===== config.mk =====
export PLATFORM = ihp-sg13g2
export DESIGN_NAME = mfp_ahb_loader_arbiter_flat
export DESIGN_NICKNAME = d
export VERILOG_FILES = /design/src/rtl/mfp_ahb_loader_arbiter_if.sv /design/src/rtl/mfp_ahb_loader_arbiter.sv /design/src/flat_wrapper.sv
export SDC_FILE = /design/constraint.sdc
export NUM_CORES = 1
export LEC_CHECK = 0
export BUFFER_PORTS_ARGS = -buffer_cell sg13g2_buf_2
export CAP_MARGIN = 20
export CORE_MARGIN = 20
export CORE_UTILIZATION = 35
export DETAILED_ROUTE_END_ITERATION = 10
export SLEW_MARGIN = 20
export SYNTH_ARGS = -nofsm -noshare
export SYNTH_HDL_FRONTEND = slang
export SYNTH_SLANG_ARGS = --single-unit

===== constraint.sdc =====
create_clock -name HCLK -period 1.88 [get_ports HCLK]
set_clock_uncertainty 0.05 [all_clocks]
set_input_delay 0.094 -clock HCLK [delete_from_list [all_inputs] [get_ports HCLK]]
set_output_delay 0.094 -clock HCLK [all_outputs]
set_load 0.03 [all_outputs]

===== src/rtl/mfp_ahb_loader_arbiter_if.sv =====
// ---------------------------------------------------------------------------
// mfp_ahb_loader_arbiter_if
// Bus bundle around the loader arbiter: the CPU AHB-Lite master port
// (cpu_*), the arbitrated port toward mfp_ahb (m_*) and the slave HREADY.
//   master : arbiter view   (cpu_* / HREADY in, m_* out)
//   slave  : environment view (cpu_* / HREADY out, m_* in)
// cpu_HSIDE / m_HSIDE carry {HMASTLOCK, HPROT[3:0], HBURST[2:0]}.
// ---------------------------------------------------------------------------
interface mfp_ahb_loader_arbiter_if #(
   parameter int unsigned ADDR_W = 32
);
   logic [ADDR_W-1:0] cpu_HADDR;
   logic [1:0]        cpu_HTRANS;
   logic [2:0]        cpu_HSIZE;
   logic              cpu_HWRITE;
   logic [31:0]       cpu_HWDATA;
   logic [7:0]        cpu_HSIDE;

   logic [ADDR_W-1:0] m_HADDR;
   logic [1:0]        m_HTRANS;
   logic [2:0]        m_HSIZE;
   logic              m_HWRITE;
   logic [31:0]       m_HWDATA;
   logic [7:0]        m_HSIDE;

   logic              HREADY;

   modport master (
      input  cpu_HADDR, cpu_HTRANS, cpu_HSIZE, cpu_HWRITE, cpu_HWDATA, cpu_HSIDE, HREADY,
      output m_HADDR, m_HTRANS, m_HSIZE, m_HWRITE, m_HWDATA, m_HSIDE
   );

   modport slave (
      output cpu_HADDR, cpu_HTRANS, cpu_HSIZE, cpu_HWRITE, cpu_HWDATA, cpu_HSIDE, HREADY,
      input  m_HADDR, m_HTRANS, m_HSIZE, m_HWRITE, m_HWDATA, m_HSIDE
   );
endinterface


===== src/rtl/mfp_ahb_loader_arbiter.sv =====
// ---------------------------------------------------------------------------
// mfp_ahb_loader_arbiter
// Buffered AHB-Lite loader master plus 2:1 arbiter between the CPU and the
// loader. Parser byte writes are queued and issued as single write transfers;
// ownership only moves at transfer boundaries.
// Ports:
//   HCLK, HRESET       clock, synchronous active-high reset
//   big_endian         lane order for coalesced word writes
//   ld_addr/ld_byte/ld_valid  parser byte-write stream
//   ld_active          serial load in progress (requests the bus)
//   bus                cpu_* in, m_* out, HREADY in (interface, master view)
//   grant_loader       address-phase owner is the loader
//   load_busy          queue / assembly / loader transfer still pending
//   overflow           sticky byte-drop flag
//   fifo_level         queued entries
// Build option: define MFP_LOADER_COALESCE_EN to merge consecutive bytes
// into aligned word writes (FLUSH_CYCLES sets the partial-word timeout).
// ---------------------------------------------------------------------------
module mfp_ahb_loader_arbiter #(
   parameter int unsigned ADDR_W       = 32,
   parameter int unsigned FIFO_DEPTH   = 16,
   parameter int unsigned FLUSH_CYCLES = 8
) (
   input  logic                          HCLK,
   input  logic                          HRESET,
   input  logic                          big_endian,
   input  logic [ADDR_W-1:0]             ld_addr,
   input  logic [7:0]                    ld_byte,
   input  logic                          ld_valid,
   input  logic                          ld_active,
   mfp_ahb_loader_arbiter_if.master      bus,
   output logic                          grant_loader,
   output logic                          load_busy,
   output logic                          overflow,
   output logic [$clog2(FIFO_DEPTH):0]   fifo_level
);
   localparam int unsigned LP_PW = $clog2(FIFO_DEPTH);
   localparam int unsigned LP_CW = LP_PW + 1;

   typedef enum logic [1:0] {L_IDLE, L_ADDR, L_DATA} l_state_t;

   l_state_t            r_state, w_state_nxt;
   logic [ADDR_W+7:0]   r_mem [FIFO_DEPTH];
   logic [LP_PW-1:0]    r_wr_ptr, r_rd_ptr;
   logic [LP_CW-1:0]    r_count;
   logic                r_aowner, r_downer, r_overflow, r_ld_active_q;

   logic                w_empty, w_full, w_push, w_pop, w_drop, w_release;
   logic                w_xfer_done, w_x_ready, w_x_next, w_pending;
   logic [ADDR_W-1:0]   w_head_addr, w_x_addr;
   logic [7:0]          w_head_byte;
   logic [2:0]          w_x_size;
   logic [31:0]         w_x_data;

   assign w_empty     = (r_count == '0);
   assign w_full      = (r_count == LP_CW'(FIFO_DEPTH));
   // A pop in the same cycle frees the slot a full-queue push needs.
   assign w_push      = ld_valid && (!w_full || w_pop);
   assign w_drop      = ld_valid && w_full && !w_pop;
   assign w_head_addr = r_mem[r_rd_ptr][ADDR_W+7:8];
   assign w_head_byte = r_mem[r_rd_ptr][7:0];

   // Byte queue storage (contents need no reset; pointers define validity)
   always_ff @(posedge HCLK) begin
      if (w_push) r_mem[r_wr_ptr] <= {ld_addr, ld_byte};
   end

   // Queue pointers, level and sticky overflow
   always_ff @(posedge HCLK) begin
      if (HRESET) begin
         r_wr_ptr      <= '0;
         r_rd_ptr      <= '0;
         r_count       <= '0;
         r_overflow    <= 1'b0;
         r_ld_active_q <= 1'b0;
      end else begin
         r_ld_active_q <= ld_active;
         if (w_push) r_wr_ptr <= r_wr_ptr + LP_PW'(1);
         if (w_pop)  r_rd_ptr <= r_rd_ptr + LP_PW'(1);
         if (w_push && !w_pop)      r_count <= r_count + LP_CW'(1);
         else if (!w_push && w_pop) r_count <= r_count - LP_CW'(1);
         if (w_drop)                            r_overflow <= 1'b1;
         else if (ld_active && !r_ld_active_q)  r_overflow <= 1'b0;
      end
   end

`ifdef MFP_LOADER_COALESCE_EN
   localparam int unsigned LP_TW = $clog2(FLUSH_CYCLES + 1);

   // Assembly holds r_asm_cnt bytes starting at r_asm_addr, lowest address in [7:0].
   logic [ADDR_W-1:0] r_asm_addr;
   logic [31:0]       r_asm_data;
   logic [2:0]        r_asm_cnt;
   logic              r_flush;
   logic [LP_TW-1:0]  r_idle_cnt;
   logic              w_asm_word, w_can_take, w_contig, w_held_part, w_start_flush;

   assign w_asm_word    = (r_asm_cnt == 3'd4);
   assign w_can_take    = !r_flush && !w_asm_word && !w_empty;
   assign w_contig      = (r_asm_cnt == 3'd0) ||
                          (w_head_addr == r_asm_addr + ADDR_W'(r_asm_cnt));
   assign w_pop         = w_can_take && w_contig;
   assign w_held_part   = (r_asm_cnt != 3'd0) && !w_asm_word && !r_flush;
   // A breaking byte stays queued until the held bytes have been flushed.
   assign w_start_flush = w_held_part && !w_pop &&
                          ((w_can_take && !w_contig) ||
                           (r_idle_cnt == LP_TW'(FLUSH_CYCLES)) ||
                           (!ld_active && w_empty));

   assign w_x_ready = w_asm_word || (r_flush && (r_asm_cnt != 3'd0));
   assign w_x_next  = r_flush && (r_asm_cnt > 3'd1);
   assign w_x_addr  = r_asm_addr;
   assign w_x_size  = w_asm_word ? 3'd2 : 3'd0;
   assign w_x_data  = !w_asm_word ? {4{r_asm_data[7:0]}} :
                      big_endian  ? {r_asm_data[7:0], r_asm_data[15:8],
                                     r_asm_data[23:16], r_asm_data[31:24]} :
                                    r_asm_data;
   assign w_pending = (r_asm_cnt != 3'd0);

   // Word assembly; a flush drains the lowest held byte per completed transfer
   always_ff @(posedge HCLK) begin
      if (HRESET) begin
         r_asm_addr <= '0;
         r_asm_data <= '0;
         r_asm_cnt  <= '0;
         r_flush    <= 1'b0;
         r_idle_cnt <= '0;
      end else begin
         if (w_pop || !w_held_part)                    r_idle_cnt <= '0;
         else if (r_idle_cnt != LP_TW'(FLUSH_CYCLES))  r_idle_cnt <= r_idle_cnt + LP_TW'(1);

         if (w_pop) begin
            if (r_asm_cnt == 3'd0) begin
               r_asm_addr <= w_head_addr;
               r_asm_data <= {24'h0, w_head_byte};
               r_asm_cnt  <= 3'd1;
               r_flush    <= (w_head_addr[1:0] != 2'b00);
            end else begin
               r_asm_data[{r_asm_cnt[1:0], 3'b000} +: 8] <= w_head_byte;
               r_asm_cnt <= r_asm_cnt + 3'd1;
            end
         end else if (w_xfer_done) begin
            if (w_asm_word) begin
               r_asm_cnt <= 3'd0;
            end else begin
               r_asm_addr <= r_asm_addr + ADDR_W'(1);
               r_asm_data <= {8'h00, r_asm_data[31:8]};
               r_asm_cnt  <= r_asm_cnt - 3'd1;
               if (r_asm_cnt == 3'd1) r_flush <= 1'b0;
            end
         end else if (w_start_flush) begin
            r_flush <= 1'b1;
         end
      end
   end
`else
   logic w_unused_cfg;

   // Each queued byte is its own transfer; the head is popped when its data phase completes.
   assign w_pop        = (r_state == L_DATA) && bus.HREADY;
   assign w_x_ready    = !w_empty;
   assign w_x_next     = (r_count > LP_CW'(1));
   assign w_x_addr     = w_head_addr;
   assign w_x_size     = 3'd0;
   assign w_x_data     = {4{w_head_byte}};
   assign w_pending    = 1'b0;
   assign w_unused_cfg = big_endian ^ (FLUSH_CYCLES == 0);
`endif

   // Loader FSM state register
   always_ff @(posedge HCLK) begin
      if (HRESET) r_state <= L_IDLE;
      else        r_state <= w_state_nxt;
   end

   // Loader FSM next state
   always_comb begin
      w_state_nxt = r_state;
      w_xfer_done = 1'b0;
      case (r_state)
         L_IDLE: if (r_aowner && w_x_ready) w_state_nxt = L_ADDR;
         L_ADDR: if (bus.HREADY) w_state_nxt = L_DATA;
         L_DATA: if (bus.HREADY) begin
            w_xfer_done = 1'b1;
            w_state_nxt = w_x_next ? L_ADDR : L_IDLE;
         end
         default: w_state_nxt = L_IDLE;
      endcase
   end

   // Ownership: CPU hands over only between its transfers, loader only when fully drained.
   assign w_release = !ld_active && w_empty && !w_pending && (r_state == L_IDLE);

   always_ff @(posedge HCLK) begin
      if (HRESET) begin
         r_aowner <= 1'b0;
         r_downer <= 1'b0;
      end else begin
         if (!r_aowner) begin
            if (ld_active && !bus.cpu_HTRANS[1] && bus.HREADY) r_aowner <= 1'b1;
         end else if (w_release) begin
            r_aowner <= 1'b0;
         end
         if (bus.HREADY) r_downer <= r_aowner;
      end
   end

   // Address/control follow the address-phase owner, write data the data-phase owner.
   assign bus.m_HADDR  = r_aowner ? w_x_addr : bus.cpu_HADDR;
   assign bus.m_HTRANS = r_aowner ? ((r_state == L_ADDR) ? 2'b10 : 2'b00) : bus.cpu_HTRANS;
   assign bus.m_HSIZE  = r_aowner ? w_x_size : bus.cpu_HSIZE;
   assign bus.m_HWRITE = r_aowner ? 1'b1 : bus.cpu_HWRITE;
   assign bus.m_HSIDE  = r_aowner ? 8'b0_0011_000 : bus.cpu_HSIDE;
   assign bus.m_HWDATA = r_downer ? w_x_data : bus.cpu_HWDATA;

   assign grant_loader = r_aowner;
   assign load_busy    = !w_empty || w_pending || (r_state != L_IDLE);
   assign overflow     = r_overflow;
   assign fifo_level   = r_count;
endmodule

===== src/flat_wrapper.sv =====
// flat-port wrapper written by rule: the top's interface ports become plain ports
module mfp_ahb_loader_arbiter_flat 
#(
   parameter int unsigned ADDR_W       = 32,
   parameter int unsigned FIFO_DEPTH   = 16,
   parameter int unsigned FLUSH_CYCLES = 8
)
  (HCLK, HRESET, big_endian, ld_addr, ld_byte, ld_valid, ld_active, grant_loader, load_busy, overflow, fifo_level, bus_cpu_HADDR, bus_cpu_HTRANS, bus_cpu_HSIZE, bus_cpu_HWRITE, bus_cpu_HWDATA, bus_cpu_HSIDE, bus_HREADY, bus_m_HADDR, bus_m_HTRANS, bus_m_HSIZE, bus_m_HWRITE, bus_m_HWDATA, bus_m_HSIDE);
  mfp_ahb_loader_arbiter_if #(.ADDR_W(ADDR_W)) bus_i ();
  input  logic HCLK;
  input  logic HRESET;
  input  logic big_endian;
  input  logic [ADDR_W-1:0] ld_addr;
  input  logic [7:0] ld_byte;
  input  logic ld_valid;
  input  logic ld_active;
  output logic grant_loader;
  output logic load_busy;
  output logic overflow;
  output logic [$clog2(FIFO_DEPTH):0] fifo_level;
  input wire logic [$bits(bus_i.cpu_HADDR)-1:0] bus_cpu_HADDR;
  input wire logic [$bits(bus_i.cpu_HTRANS)-1:0] bus_cpu_HTRANS;
  input wire logic [$bits(bus_i.cpu_HSIZE)-1:0] bus_cpu_HSIZE;
  input wire logic [$bits(bus_i.cpu_HWRITE)-1:0] bus_cpu_HWRITE;
  input wire logic [$bits(bus_i.cpu_HWDATA)-1:0] bus_cpu_HWDATA;
  input wire logic [$bits(bus_i.cpu_HSIDE)-1:0] bus_cpu_HSIDE;
  input wire logic [$bits(bus_i.HREADY)-1:0] bus_HREADY;
  output wire logic [$bits(bus_i.m_HADDR)-1:0] bus_m_HADDR;
  output wire logic [$bits(bus_i.m_HTRANS)-1:0] bus_m_HTRANS;
  output wire logic [$bits(bus_i.m_HSIZE)-1:0] bus_m_HSIZE;
  output wire logic [$bits(bus_i.m_HWRITE)-1:0] bus_m_HWRITE;
  output wire logic [$bits(bus_i.m_HWDATA)-1:0] bus_m_HWDATA;
  output wire logic [$bits(bus_i.m_HSIDE)-1:0] bus_m_HSIDE;
  assign bus_i.cpu_HADDR = bus_cpu_HADDR;
  assign bus_i.cpu_HTRANS = bus_cpu_HTRANS;
  assign bus_i.cpu_HSIZE = bus_cpu_HSIZE;
  assign bus_i.cpu_HWRITE = bus_cpu_HWRITE;
  assign bus_i.cpu_HWDATA = bus_cpu_HWDATA;
  assign bus_i.cpu_HSIDE = bus_cpu_HSIDE;
  assign bus_i.HREADY = bus_HREADY;
  assign bus_m_HADDR = bus_i.m_HADDR;
  assign bus_m_HTRANS = bus_i.m_HTRANS;
  assign bus_m_HSIZE = bus_i.m_HSIZE;
  assign bus_m_HWRITE = bus_i.m_HWRITE;
  assign bus_m_HWDATA = bus_i.m_HWDATA;
  assign bus_m_HSIDE = bus_i.m_HSIDE;
  mfp_ahb_loader_arbiter #(.ADDR_W(ADDR_W), .FIFO_DEPTH(FIFO_DEPTH), .FLUSH_CYCLES(FLUSH_CYCLES)) u_core (.HCLK(HCLK), .HRESET(HRESET), .big_endian(big_endian), .ld_addr(ld_addr), .ld_byte(ld_byte), .ld_valid(ld_valid), .ld_active(ld_active), .bus(bus_i), .grant_loader(grant_loader), .load_busy(load_busy), .overflow(overflow), .fifo_level(fifo_level));
endmodule

; Word level (Yosys, flattened, before mapping)
; Memory sizes are Yosys's and may differ from the RTL's. A register that Yosys moved wholly into a read port is not among the register bits.
; Index checks and enable logic that the tools add are counted.
[op_classes]
n_reduce_logical = 27
eq_ne = 6
add_sub_neg = 4
n_mux = 23
magnitude_cmp = 1
[ops]
columns = op, n
row1 = 2-to-1 mux 32 bit, 2
row2 = logical AND 1 bit, 12
row3 = 2-to-1 mux 2 bit, 5
row4 = 2-to-1 mux 5 bit, 2
row5 = 2-to-1 mux 1 bit, 9
row6 = "adder 4 x 1 -> 4 bit, second input constant", 2
row7 = 2-to-1 mux 4 bit, 2
row8 = 2-to-1 mux 8 bit, 1
row9 = zero test 1 bit, 7
row10 = case mux 2 bit (3 select lines), 1
row11 = nonzero test 2 bit, 3
row12 = "adder 5 x 1 -> 5 bit, second input constant", 1
row13 = "== test 5 bit, second input constant", 1
row14 = "> comparator 5 x 1 -> 1 bit, second input constant", 1
row15 = zero test 5 bit, 1
row16 = "subtractor 5 x 1 -> 5 bit, second input constant", 1
row17 = "!= test 2 bit, second input constant", 2
row18 = 2-to-1 mux 3 bit, 1
row19 = AND reduction 3 bit, 1
row20 = "== test 2 x 1 -> 1 bit, second input constant", 1
row21 = "== test 2 bit, second input constant", 1
row22 = zero test 2 bit, 1
row23 = logical OR 1 bit, 2
row24 = "!= test 2 x 1 -> 1 bit, second input constant", 1
[word_totals]
input_bits = 124
output_inout_bits = 86
memories = 1
mem_bits_rw = 640
reg_bits = 19
word_cells = 70
[memory_table]
columns = memory, words, width, rd, rd_ports_with_merged_regs, write_ports, line
row1 = u_core.r_mem, 16, 40, 1, 1, 1, mfp_ahb_loader_arbiter.sv:43  ; logic [ADDR_W+7:0] r_mem [FIFO_DEPTH];

; Longest topological paths before layout
; Gate-level depths: netlist (run 1).
[depth]
ltp_word = 8
depth_mapped = 10
mapped_depth_nobuf = 5

; Worst setup path after synthesis (run 1)
; No wires, ideal clock.
[synth_timing]
path_type = reg2out
start = reg with a tool-made name
end = out bus_m_HADDR[2]
path_stages_with_launch = 8
arrival_time_ns = 1.408
required_ns = 1.736
n_path_buf = 4
setup_slack_ns = 0.328
cell_sequence = dfrbpq_1 buf_2 buf_4 buf_4 buf_2 mux4_1 a221oi_1 a21oi_1
[synth_rtl]
columns = item, line
row1 = to (decl), flat_wrapper.sv:28  ; output wire logic [$bits(bus_i.m_HADDR)-1:0] bus_m_HADDR;

==> results of run 1 <==
-- stage by stage --
| stage | hold WS [ns] | total power [mW] | std cells | util [%] | area [um2] |
|---|---|---|---|---|---|
| floorplan | 0.134 | 23.3 | 2955 | - | 62300 |
| global placement | 0.221 | 24.0 | 3246 | 40.0 | 64900 |
| detailed placement | 0.223 | 24.0 | 3246 | 40.0 | 64900 |
| CTS | 0.140 | 37.2 | 3439 | 44.5 | 72200 |
| global route | 0.0893 | 38.1 | 3478 | 45.2 | 73400 |
| finish | 0.230 | 37.1 | 3478 | 45.2 | 73400 |
-- worst register-to-register path: cells and delay by family, from the launching register on --
| family | cells | stage delay (ns) |
|---|---|---|
| DFF | 1 | 0.24 |
| and+or+nand+nor | 4 | 0.80 |
| muxes | 1 | 0.17 |
| buffers and inverters | 2 | 0.34 |
-- metal layers --
layer,share of wire (%),GRT usage [%]
Metal5,0.024,0
Metal3,46,12.7
Metal2,53,17.5
Metal4,0.85,0.0168
-- cell families after synthesis --
logic type	Yosys count
muxes	865
other	1
AOI/OAI and AO/OA	153
and+or+nand+nor	290
DFF	663
xor gates and xnor gates	11
buffers and inverters	310
-- power groups by stage --
| stage | clock network [mW] | registers (mW) | logic [mW] |
|---|---|---|---|
| final | 13.1 | 21.4 | 2.62 |
| after detailed placement | 0 | 21.6 | 2.46 |
| after global placement | 0 | 21.6 | 2.42 |
| after floorplan | 0 | 21.4 | 1.88 |
| after global routing | 13.7 | 21.5 | 2.86 |
| after CTS | 13.2 | 21.4 | 2.58 |
-- repair_timing --
action,in CTS,in global routing
resized for setup,157,117
setup endpoints to repair,64,64
pin swaps,29,48
hold buffers,45,0
setup buffers,35,42
hold endpoints to repair,228,0
-- synth_stat cells --
cell type,n,area (um2)
nor4_2,3,65.3
nor4_1,30,327
inv_1,39,212
nor2_1,140,1020
and3_1,1,12.7
a21oi_1,49,445
nand2_1,31,225
nor3_2,2,32.7
nor2b_1,28,254
nand2b_1,16,145
buf_1,148,1070
or3_1,1,12.7
and2_1,9,81.6
dfrbpq_1,663,32500
a22oi_1,3,32.5
nor3_1,1,9.07
a21o_1,2,25.4
tiehi,1,7.26
a221oi_1,33,479
xnor2_1,6,87.1
mux4_1,102,3890
buf_16,4,181
xor2_1,5,72.6
nand4_1,1,10.9
nand3b_1,2,25.4
and4_1,3,43.5
buf_2,44,399
mux2_1,763,13800
nand3_1,8,72.6
buf_8,18,425
o21ai_1,66,599
buf_4,57,827
or2_1,14,127
-- registers in the layout, indices dropped and copies added (netlist names), named ones only --
name                  flops
u_core.overflow           1
u_core.r_downer           1
u_core.r_ld_active_q      1
u_core.fifo_level         5
u_core.r_mem            640
u_core.r_state            2
u_core.grant_loader       1
u_core.r_rd_ptr           4
u_core.r_wr_ptr           4
-- layout make-up --
class	count	share of cell area [%]
Sequential cell	663	44.3
Tie cell	663	6.56
Clock inverter	1	0.00742
Clock buffer	113	6.99
Inverter	39	0.299
Multi-Input combinational cell	1319	30.6
Timing Repair Buffer	680	11.3
-- cells in the final DEF (no fill, tap or decap), types with 4 or more instances in the layout --
cell           Yosys  final
nor2b_1           28     22
buf_1            148    203
nand2_1           31     28
xor2_1             5      5
tiehi              1    663
buf_16             4    135
buf_8             18     76
xnor2_1            6      6
nor2_1           140    120
and2_1             9      5
a221oi_1          33     33
or2_1             14     11
dfrbpq_1         663    658
a21oi_2            0     18
inv_1             39     38
buf_4             57     43
buf_2             44    291
a21oi_1           49     31
nor4_2             3     30
mux2_1           763    763
mux4_1           102    102
nor2_2             0     20
dlygate4sd3_1      0     45
o21ai_1           66     66
nor2b_2            0      6
dfrbpq_2           0      5
nand2b_1          16     13
and2_2             0      4
nand3_1            8      8
-- worst max path at each step --
stage / slack (ns) / from / cells past startpoint / to
3_3_place_gp: 0.16 / flop / 10 / bus_m_HWDATA[25]
6_report: 0.05 / flop / 7 / bus_m_HADDR[7]
2_1_floorplan: 0.33 / flop / 7 / bus_m_HADDR[2]
3_5_place_dp: 0.12 / flop / 10 / bus_m_HWDATA[25]
5_1_grt: -0.09 / flop / 9 / bus_m_HADDR[29]
4_1_cts: -0.08 / flop / 9 / bus_m_HADDR[2]
==> impl_metrics.tcl, run 1 <==
set metrics [dict create \
    cts_tree "built" \
    syn_area_per_cell_um2 25.1 \
    cp_top_family "buffers and inverters" \
    crit_path_cell_trace "buf_16 > buf_8 > mux4_1 > nor2b_2 > a21oi_2 > a221oi_1 > buf_2" \
    peakVddDrop_v 0.00896 \
    final_antenna_net_count 0 \
    dieArea_mm2 0.198 \
    violations "max-fanout violations" \
    syn_inst 2293 \
    wirelength_mm 115 \
    hold_path_end "u_core.fifo_level[1]$_SDFFE_PP0P_" \
    hold_class "in -> reg" \
    drt_iter0_markers 834 \
    synth-warning-count 1 \
    r2r-end "u_core.r_mem[8][17]$_DFFE_PP_" \
    num_antenna_cells 0 \
    viasPerCell 5.69 \
    crit_fanout 8 \
    wl_metal2_mm 61.6 \
    dr.pass1.iters 5 \
    die_w_um 445 \
    period_needed_ns 1.83 \
    p_sw_share_pct 16.1 \
    pwr-share-seq_pct 57.7 \
    startpoint_type "flop" \
    synth_seq_cells 663 \
    syn_area_mm2 0.0575 \
    rsz0062_at_grt "true" \
    cts_num_sinks 663 \
    slew_headroom_pct 85.1 \
    ys_types 33 \
    switchingPower_mw 5.96 \
    grt_pass1_wl_mm 169 \
    core_area_mm2 0.162 \
    drv_cap 0 \
    status "finished with violations" \
    muxShareOfSynthArea_pct 30.8 \
    routedWlPerCell_um 33.2 \
    cts.clk_slew.worst_paths_ns 0.03 \
    synth-compound-area-share_pct 2.75 \
    setup_viol 0 \
    grt_max_degree 17 \
    holdCritStartpoint "HRESET" \
    dieHeight_um 445 \
    maxSlewViolCount 0 \
    dpl_worst_slack_ns 0.121 \
    setup_slack_ns 0.0474 \
    crit_path_top_delay_cell "a221oi_1" \
    initial_utilization_pct 35.4 \
    hold_viol_final 0 \
    final.period_utilization_pct 97.5 \
    cpPeakStageDelay_ns 0.35 \
    synth_comb_area_leader "multiplexers" \
    crit_buf_inv 3 \
    rows 106 \
    synth-simple-area-share_pct 4.28 \
    wl_metal3_mm 52.9 \
    clock.fmax_ghz 0.546 \
    area_growth_pct 27.5 \
    final_layout_size_suffix_gt1_share_pct 18.4 \
    p_leak_nw 6130 \
    worstPathRequired_ns 1.74 \
    rrSetupSlack_ns 0.16 \
    hold_depth 3 \
    first_global_vias 21714 \
    nWellTaps 0 \
    regArea_mm2 0.0325 \
    multiInputGateArea_mm2 0.0225 \
    end_kind "output port" \
    layout.nets 3590 \
    tns_ns 0 \
    crit_arrival_ns 1.69 \
    clockPowerShare_pct 35.3 \
    drc 0 \
    reg2reg_from "u_core.r_state[1]$_SDFFE_PP0P_" \
    io_pins 210 \
    io_buffers 208 \
    synth_xor_area_share_pct 0.278 \
    tightestPinTransition_ns 0.374 \
    drv_fanout 1 \
    htreeDepth 4 \
    power_density_mw_per_mm2 506 \
    track_usage_pct 7.46 \
    grt.overflow.total 0 \
    num_vias 19781 \
    cts-root-buf "buf_16" \
    fill_cells 9049 \
    cts_buffers 100 \
    comb_power_share_pct 7.0 \
    internal-power_mw 31.2 \
    ys_seq_area_share_pct 56.5 \
    r2r_cells 7 \
    antenna_found_initial 2 \
    metal4_length_um 976 \
    place_congestion 0.474 \
    dpl.hpwl_mm 85.5 \
    clock_latency_ns 0.34 \
    path_class "reg -> out" \
    cts_max_path_buffers 3 \
]
Power figures use the tool's default switching activity.
==> run 2: changes to the inputs <==
--- a/config.mk
+++ b/config.mk
@@ -10,6 +10,7 @@
 export CORE_MARGIN = 20
 export CORE_UTILIZATION = 35
 export DETAILED_ROUTE_END_ITERATION = 10
+export REMOVE_ABC_BUFFERS = 1
 export SLEW_MARGIN = 20
 export SYNTH_ARGS = -nofsm -noshare
 export SYNTH_HDL_FRONTEND = slang
==> impl_metrics.tcl, run 2 (synthesis results as in run 1) <==
set metrics [dict create \
    dr.pass1.iters 4 \
    io_pins 210 \
    drc 0 \
    reg2reg_from "u_core.fifo_level[0]$_SDFFE_PP0P_" \
    path_class "reg -> out" \
    rows 106 \
    placed_cells 3218 \
    layout.nets 3552 \
    initial_utilization_pct 35.4 \
    routedWlPerCell_um 31.3 \
    viasPerCell 5.54 \
    instances_no_fill 3441 \
    io_buffers 208 \
    hold_viol_final 0 \
    end_kind "output port" \
    dieArea_mm2 0.198 \
    track_usage_pct 6.97 \
    peakVddDrop_v 0.0148 \
    clock_latency_ns 0.35 \
    setup_viol 0 \
    dpl.hpwl_mm 80.0 \
    crit_fanout 6 \
    holdCritStartpoint "HRESET" \
    final_common_cell "mux2_1" \
    rrSetupSlack_ns 0.23 \
    drt_iter0_markers 625 \
    grt_pass1_wl_mm 160 \
    hold_class "in -> reg" \
    violations "max-fanout violations" \
    die_w_um 445 \
    final.period_utilization_pct 99.2 \
    maxSlewViolCount 0 \
    fin_area_mm2 0.0736 \
    worstPathRequired_ns 1.74 \
    hold_path_end "u_core.r_rd_ptr[0]$_SDFFE_PP0P_" \
    core_area_mm2 0.162 \
    power_density_mw_per_mm2 503 \
    regMostFlops "u_core.r_mem" \
    r2r_cells 7 \
    cts_num_sinks 663 \
    metal4_length_um 710 \
    slew_headroom_pct 87.4 \
    nWellTaps 0 \
    drv_fanout 1 \
    wl_metal2_mm 56.2 \
    cts.clk_slew.worst_paths_ns 0.03 \
    place_congestion 0.502 \
    grt_max_degree 17 \
    mostFrequentLayoutCells "mux2_1 (763), tiehi (663), dfrbpq_1 (659)" \
    p_leak_nw 6140 \
    regArea_mm2 0.0325 \
    crit_arrival_ns 1.72 \
    antenna_found_initial 0 \
    final_layout_size_suffix_gt1_share_pct 18.8 \
    clock.fmax_ghz 0.536 \
    wirelength_mm 108 \
    drv_cap 0 \
    hold_depth 3 \
    cts_max_path_buffers 3 \
    startpoint_type "flop" \
    status "finished with violations" \
    final_antenna_net_count 0 \
    area_growth_pct 28.0 \
    cts_tree "built" \
    dieHeight_um 445 \
    cts-root-buf "buf_16" \
    num_vias 19079 \
    grt.overflow.total 0 \
    multiInputGateArea_mm2 0.0225 \
    wl_metal3_mm 50.9 \
    fill_cells 8968 \
    placed_area_mm2 0.0649 \
    rsz0062_at_grt "true" \
    tightestPinTransition_ns 0.315 \
    largest_reg_flops 640 \
    htreeDepth 4 \
    cts_buffers 100 \
    r2r-end "u_core.r_mem[1][13]$_DFFE_PP_" \
    first_global_vias 21236 \
    period_needed_ns 1.86 \
]
run 2: cell count changes in the layout (fill, tap and decap cells not counted), sizes merged:
cell,change
antennanp,+1
buf,-40
dlygate4sd3,+2
run 2: through the flow:
stage | hold slack [ns] | worst slack [ns] | util (%) | power, mW | TNS [ns]
floorplan | 0.0967 | -2.32 | - | 23.2 | -355.08
global placement | 0.221 | 0.124 | 40.0 | 24.0 | 0
detailed placement | 0.225 | 0.0690 | 40.0 | 24.0 | 0
CTS | 0.175 | -0.0919 | 44.7 | 37.1 | -2.05
global route | 0.158 | -0.234 | 45.4 | 38.0 | -10.28
finish | 0.249 | 0.0158 | 45.4 | 37.0 | 0
run 2: cell type report:
class	count	area share, %
Antenna cell	1	0.00739
Clock buffer	113	6.96
Clock inverter	1	0.00739
Inverter	39	0.288
Multi-Input combinational cell	1319	30.5
Sequential cell	663	44.1
Tie cell	663	6.53
Timing Repair Buffer	642	11.6
run 2: worst max-delay path, cell delays in order, from the launching register on:
cell and delay, ns:
dfrbpq_2 0.26, buf_16 0.12, buf_2 0.08, buf_8 0.07
mux2_1 0.15, nor2_2 0.04, nor4_2 0.23, a221oi_1 0.08
buf_2 0.13, o21ai_1 0.05, buf_2 0.15
run 2: timing repair:
action | CTS | global route
hold endpoints to repair | 220 | 0
setup endpoints to repair | 64 | 84
setup buffers | 35 | 31
hold buffers | 47 | 0
pin swaps | 61 | 65
cloned | 0 | 0
gates resized for setup | 163 | 116
run 2: how the worst max path moves through the flow:
stage                     from                to  slack (ns)  cells past startpoint
after floorplan           flop    bus_m_HADDR[0]       -2.32                      5
after global placement    flop   bus_m_HADDR[23]        0.12                      9
after detailed placement  flop   bus_m_HWDATA[4]        0.07                      7
after CTS                 flop   bus_m_HADDR[22]       -0.09                      6
after global routing      flop  bus_m_HWDATA[16]       -0.23                     11
final                     flop   bus_m_HWDATA[4]        0.02                     10
run 2: power breakdown:
part           total, mW  internal (mW)  switching (mW)
clock network       13.0           8.71            4.30
logic               2.57           1.50            1.07
registers           21.4           21.0           0.468
total               37.0           31.2            5.84
run 2: per-layer routing:
metal	vias up	track usage (%)	share of wire (%)
Metal1	10428	-	-
Metal4	0	0.00210	0.66
Metal2	8541	16.0	52
Metal3	110	12.2	47
Metal5	-	0	0
==> run 3: changes to the inputs <==
--- a/config.mk
+++ b/config.mk
@@ -8,7 +8,7 @@
 export BUFFER_PORTS_ARGS = -buffer_cell sg13g2_buf_2
 export CAP_MARGIN = 20
 export CORE_MARGIN = 20
-export CORE_UTILIZATION = 35
+export CORE_UTILIZATION = 40
 export DETAILED_ROUTE_END_ITERATION = 10
 export REMOVE_ABC_BUFFERS = 1
 export SLEW_MARGIN = 20
==> impl_metrics.tcl, run 3 (synthesis results as in run 1) <==
set metrics [dict create \
    drv_cap 0 \
    hold_viol_final 0 \
    reg2reg_from "u_core.r_state[1]$_SDFFE_PP0P_" \
    crit_path_cell_trace "buf_8 > buf_16 > buf_16 > buf_8 > mux2_1 > o21ai_1 > nor4_1 > a221oi_1 > a21oi_1 > buf_2" \
    regMostFlops "u_core.r_mem" \
    wl_metal3_mm 51.6 \
    viasPerCell 5.79 \
    maxSlewViolCount 0 \
    pwr-share-seq_pct 57.8 \
    regArea_mm2 0.0325 \
    clock.fmax_ghz 0.559 \
    fin_util_pct 51.3 \
    holdCritStartpoint "bus_HREADY" \
    wl_metal2_mm 62.4 \
    p_leak_nw 4890 \
    crit_fanout 6 \
    hold_path_end "u_core.r_state[1]$_SDFFE_PP0P_" \
    violations "max-fanout violations" \
    highest_layer "Metal4" \
    crit_path_top_delay_cell "dfrbpq_2" \
    switchingPower_mw 5.93 \
    dr.pass1.iters 4 \
    clockPowerShare_pct 35.2 \
    setup_viol 0 \
    wirelength_mm 115 \
    fill_cells 7438 \
    largest_reg_flops 640 \
    htreeDepth 4 \
    initial_utilization_pct 40.6 \
    startpoint_type "flop" \
    dpl.hpwl_mm 85.6 \
    end_kind "output port" \
    instances_no_fill 3424 \
    final_antenna_net_count 0 \
    cts.clk_slew.worst_paths_ns 0.03 \
    mostFrequentLayoutCells "mux2_1 (763), tiehi (663), dfrbpq_1 (658)" \
    placed_cells 3231 \
    dieHeight_um 419 \
    nWellTaps 0 \
    io_buffers 208 \
    num_antenna_cells 0 \
    core_area_mm2 0.142 \
    track_usage_pct 8.34 \
    hold_class "in -> reg" \
    clock_latency_ns 0.35 \
    r2r-end "u_core.r_mem[3][6]$_DFFE_PP_" \
    cp_top_family "buffers and inverters" \
    drc 0 \
    worstPathRequired_ns 1.74 \
    cts_max_path_buffers 3 \
    grt_max_degree 17 \
    cts-root-buf "buf_16" \
    final_common_cell "mux2_1" \
    internal-power_mw 31.2 \
    layout.nets 3536 \
    final_layout_size_suffix_gt1_share_pct 17.6 \
    peakVddDrop_v 0.00719 \
    slew_headroom_pct 85.9 \
    power_density_mw_per_mm2 511 \
    grt_pass1_wl_mm 171 \
    rsz0062_at_grt "true" \
    r2r_cells 7 \
    dieArea_mm2 0.176 \
    grt.overflow.total 0 \
    io_pins 210 \
    crit_buf_inv 5 \
    drv_fanout 1 \
    rrSetupSlack_ns 0.15 \
    multiInputGateArea_mm2 0.0224 \
    routedWlPerCell_um 33.6 \
    metal4_length_um 964 \
    period_needed_ns 1.79 \
    antenna_found_initial 0 \
    rows 99 \
    cts_buffers 100 \
    num_vias 19826 \
    drt_iter0_markers 684 \
    tightestPinTransition_ns 0.353 \
    cts_tree "built" \
    die_w_um 419 \
    p_sw_share_pct 16.0 \
    comb_power_share_pct 7.0 \
    status "finished with violations" \
    cts_num_sinks 663 \
    final.period_utilization_pct 95.1 \
    place_congestion 0.529 \
    crit_arrival_ns 1.64 \
    path_class "reg -> out" \
    hold_depth 4 \
    cpPeakStageDelay_ns 0.21 \
    area_growth_pct 26.3 \
    first_global_vias 22176 \
]
-- run 3: changes by cell type in the layout (fill, tap and decap cells not counted), sizes merged --
cell / delta
antennanp: -1
dlygate4sd3: -5
buf: -11
-- run 3: worst max path at each step --
stage	slack, ns	from	depth (start not counted)	end
CTS	-0.03	flop	7	bus_m_HADDR[27]
finish	0.09	flop	10	bus_m_HADDR[8]
floorplan	-2.32	flop	5	bus_m_HADDR[0]
global route	-0.09	flop	10	bus_m_HADDR[22]
global placement	0.02	flop	10	bus_m_HADDR[14]
detailed placement	0.03	flop	10	bus_m_HADDR[14]
-- run 3: area by class of cell --
cell class | count | share of cell area, %
Sequential cell | 663 | 44.7
Inverter | 39 | 0.295
Clock inverter | 1 | 0.00749
Timing Repair Buffer | 626 | 10.5
Clock buffer | 113 | 7.06
Tie cell | 663 | 6.62
Multi-Input combinational cell | 1319 | 30.8
-- run 3: per-stage QoR --
step	hold WS, ns	power [mW]	setup TNS (ns)	instance area (um2)	setup slack [ns]
2_1_floorplan	0.0967	23.2	-355.08	59400	-2.32
3_3_place_gp	0.227	23.9	0	64800	0.0233
3_5_place_dp	0.233	24.1	0	64800	0.0251
4_1_cts	0.00740	37.2	-0.131	71600	-0.0303
5_1_grt	0.00246	38.0	-1.48	72600	-0.0918
6_report	0.0738	37.1	0	72600	0.0918
-- run 3: per-layer routing --
| layer | track usage [%] | vias to the layer above |
|---|---|---|
| Metal2 | 19.9 | 9256 |
| Metal3 | 13.9 | 153 |
| Metal5 | 0 | - |
| Metal1 | - | 10417 |
| Metal4 | 0.118 | 0 |
-- run 3: repair_timing --
action,CTS,global route
setup buffers,19,21
endpoints found under the hold margin,177,0
pin swaps,26,51
setup endpoints to repair,64,64
gates resized for setup,120,100
hold buffers,42,0
-- run 3: power groups by stage --
stage                     Sequential (mW)  Combinational, mW  Clock, mW
final                                21.4               2.59       13.0
after global routing                 21.5               2.83       13.6
after CTS                            21.5               2.57       13.2
after detailed placement             21.6               2.45          0
after global placement               21.5               2.40          0
after floorplan                      21.4               1.76          0
-- run 3: worst reg2reg max path, stage delays in order (launching register included) --
cell      delay [ns]
dfrbpq_1        0.24
nand3b_1        0.12
and3_1          0.20
nor3_2          0.23
and2_1          0.17
buf_2           0.18
buf_2           0.21
mux2_1          0.22
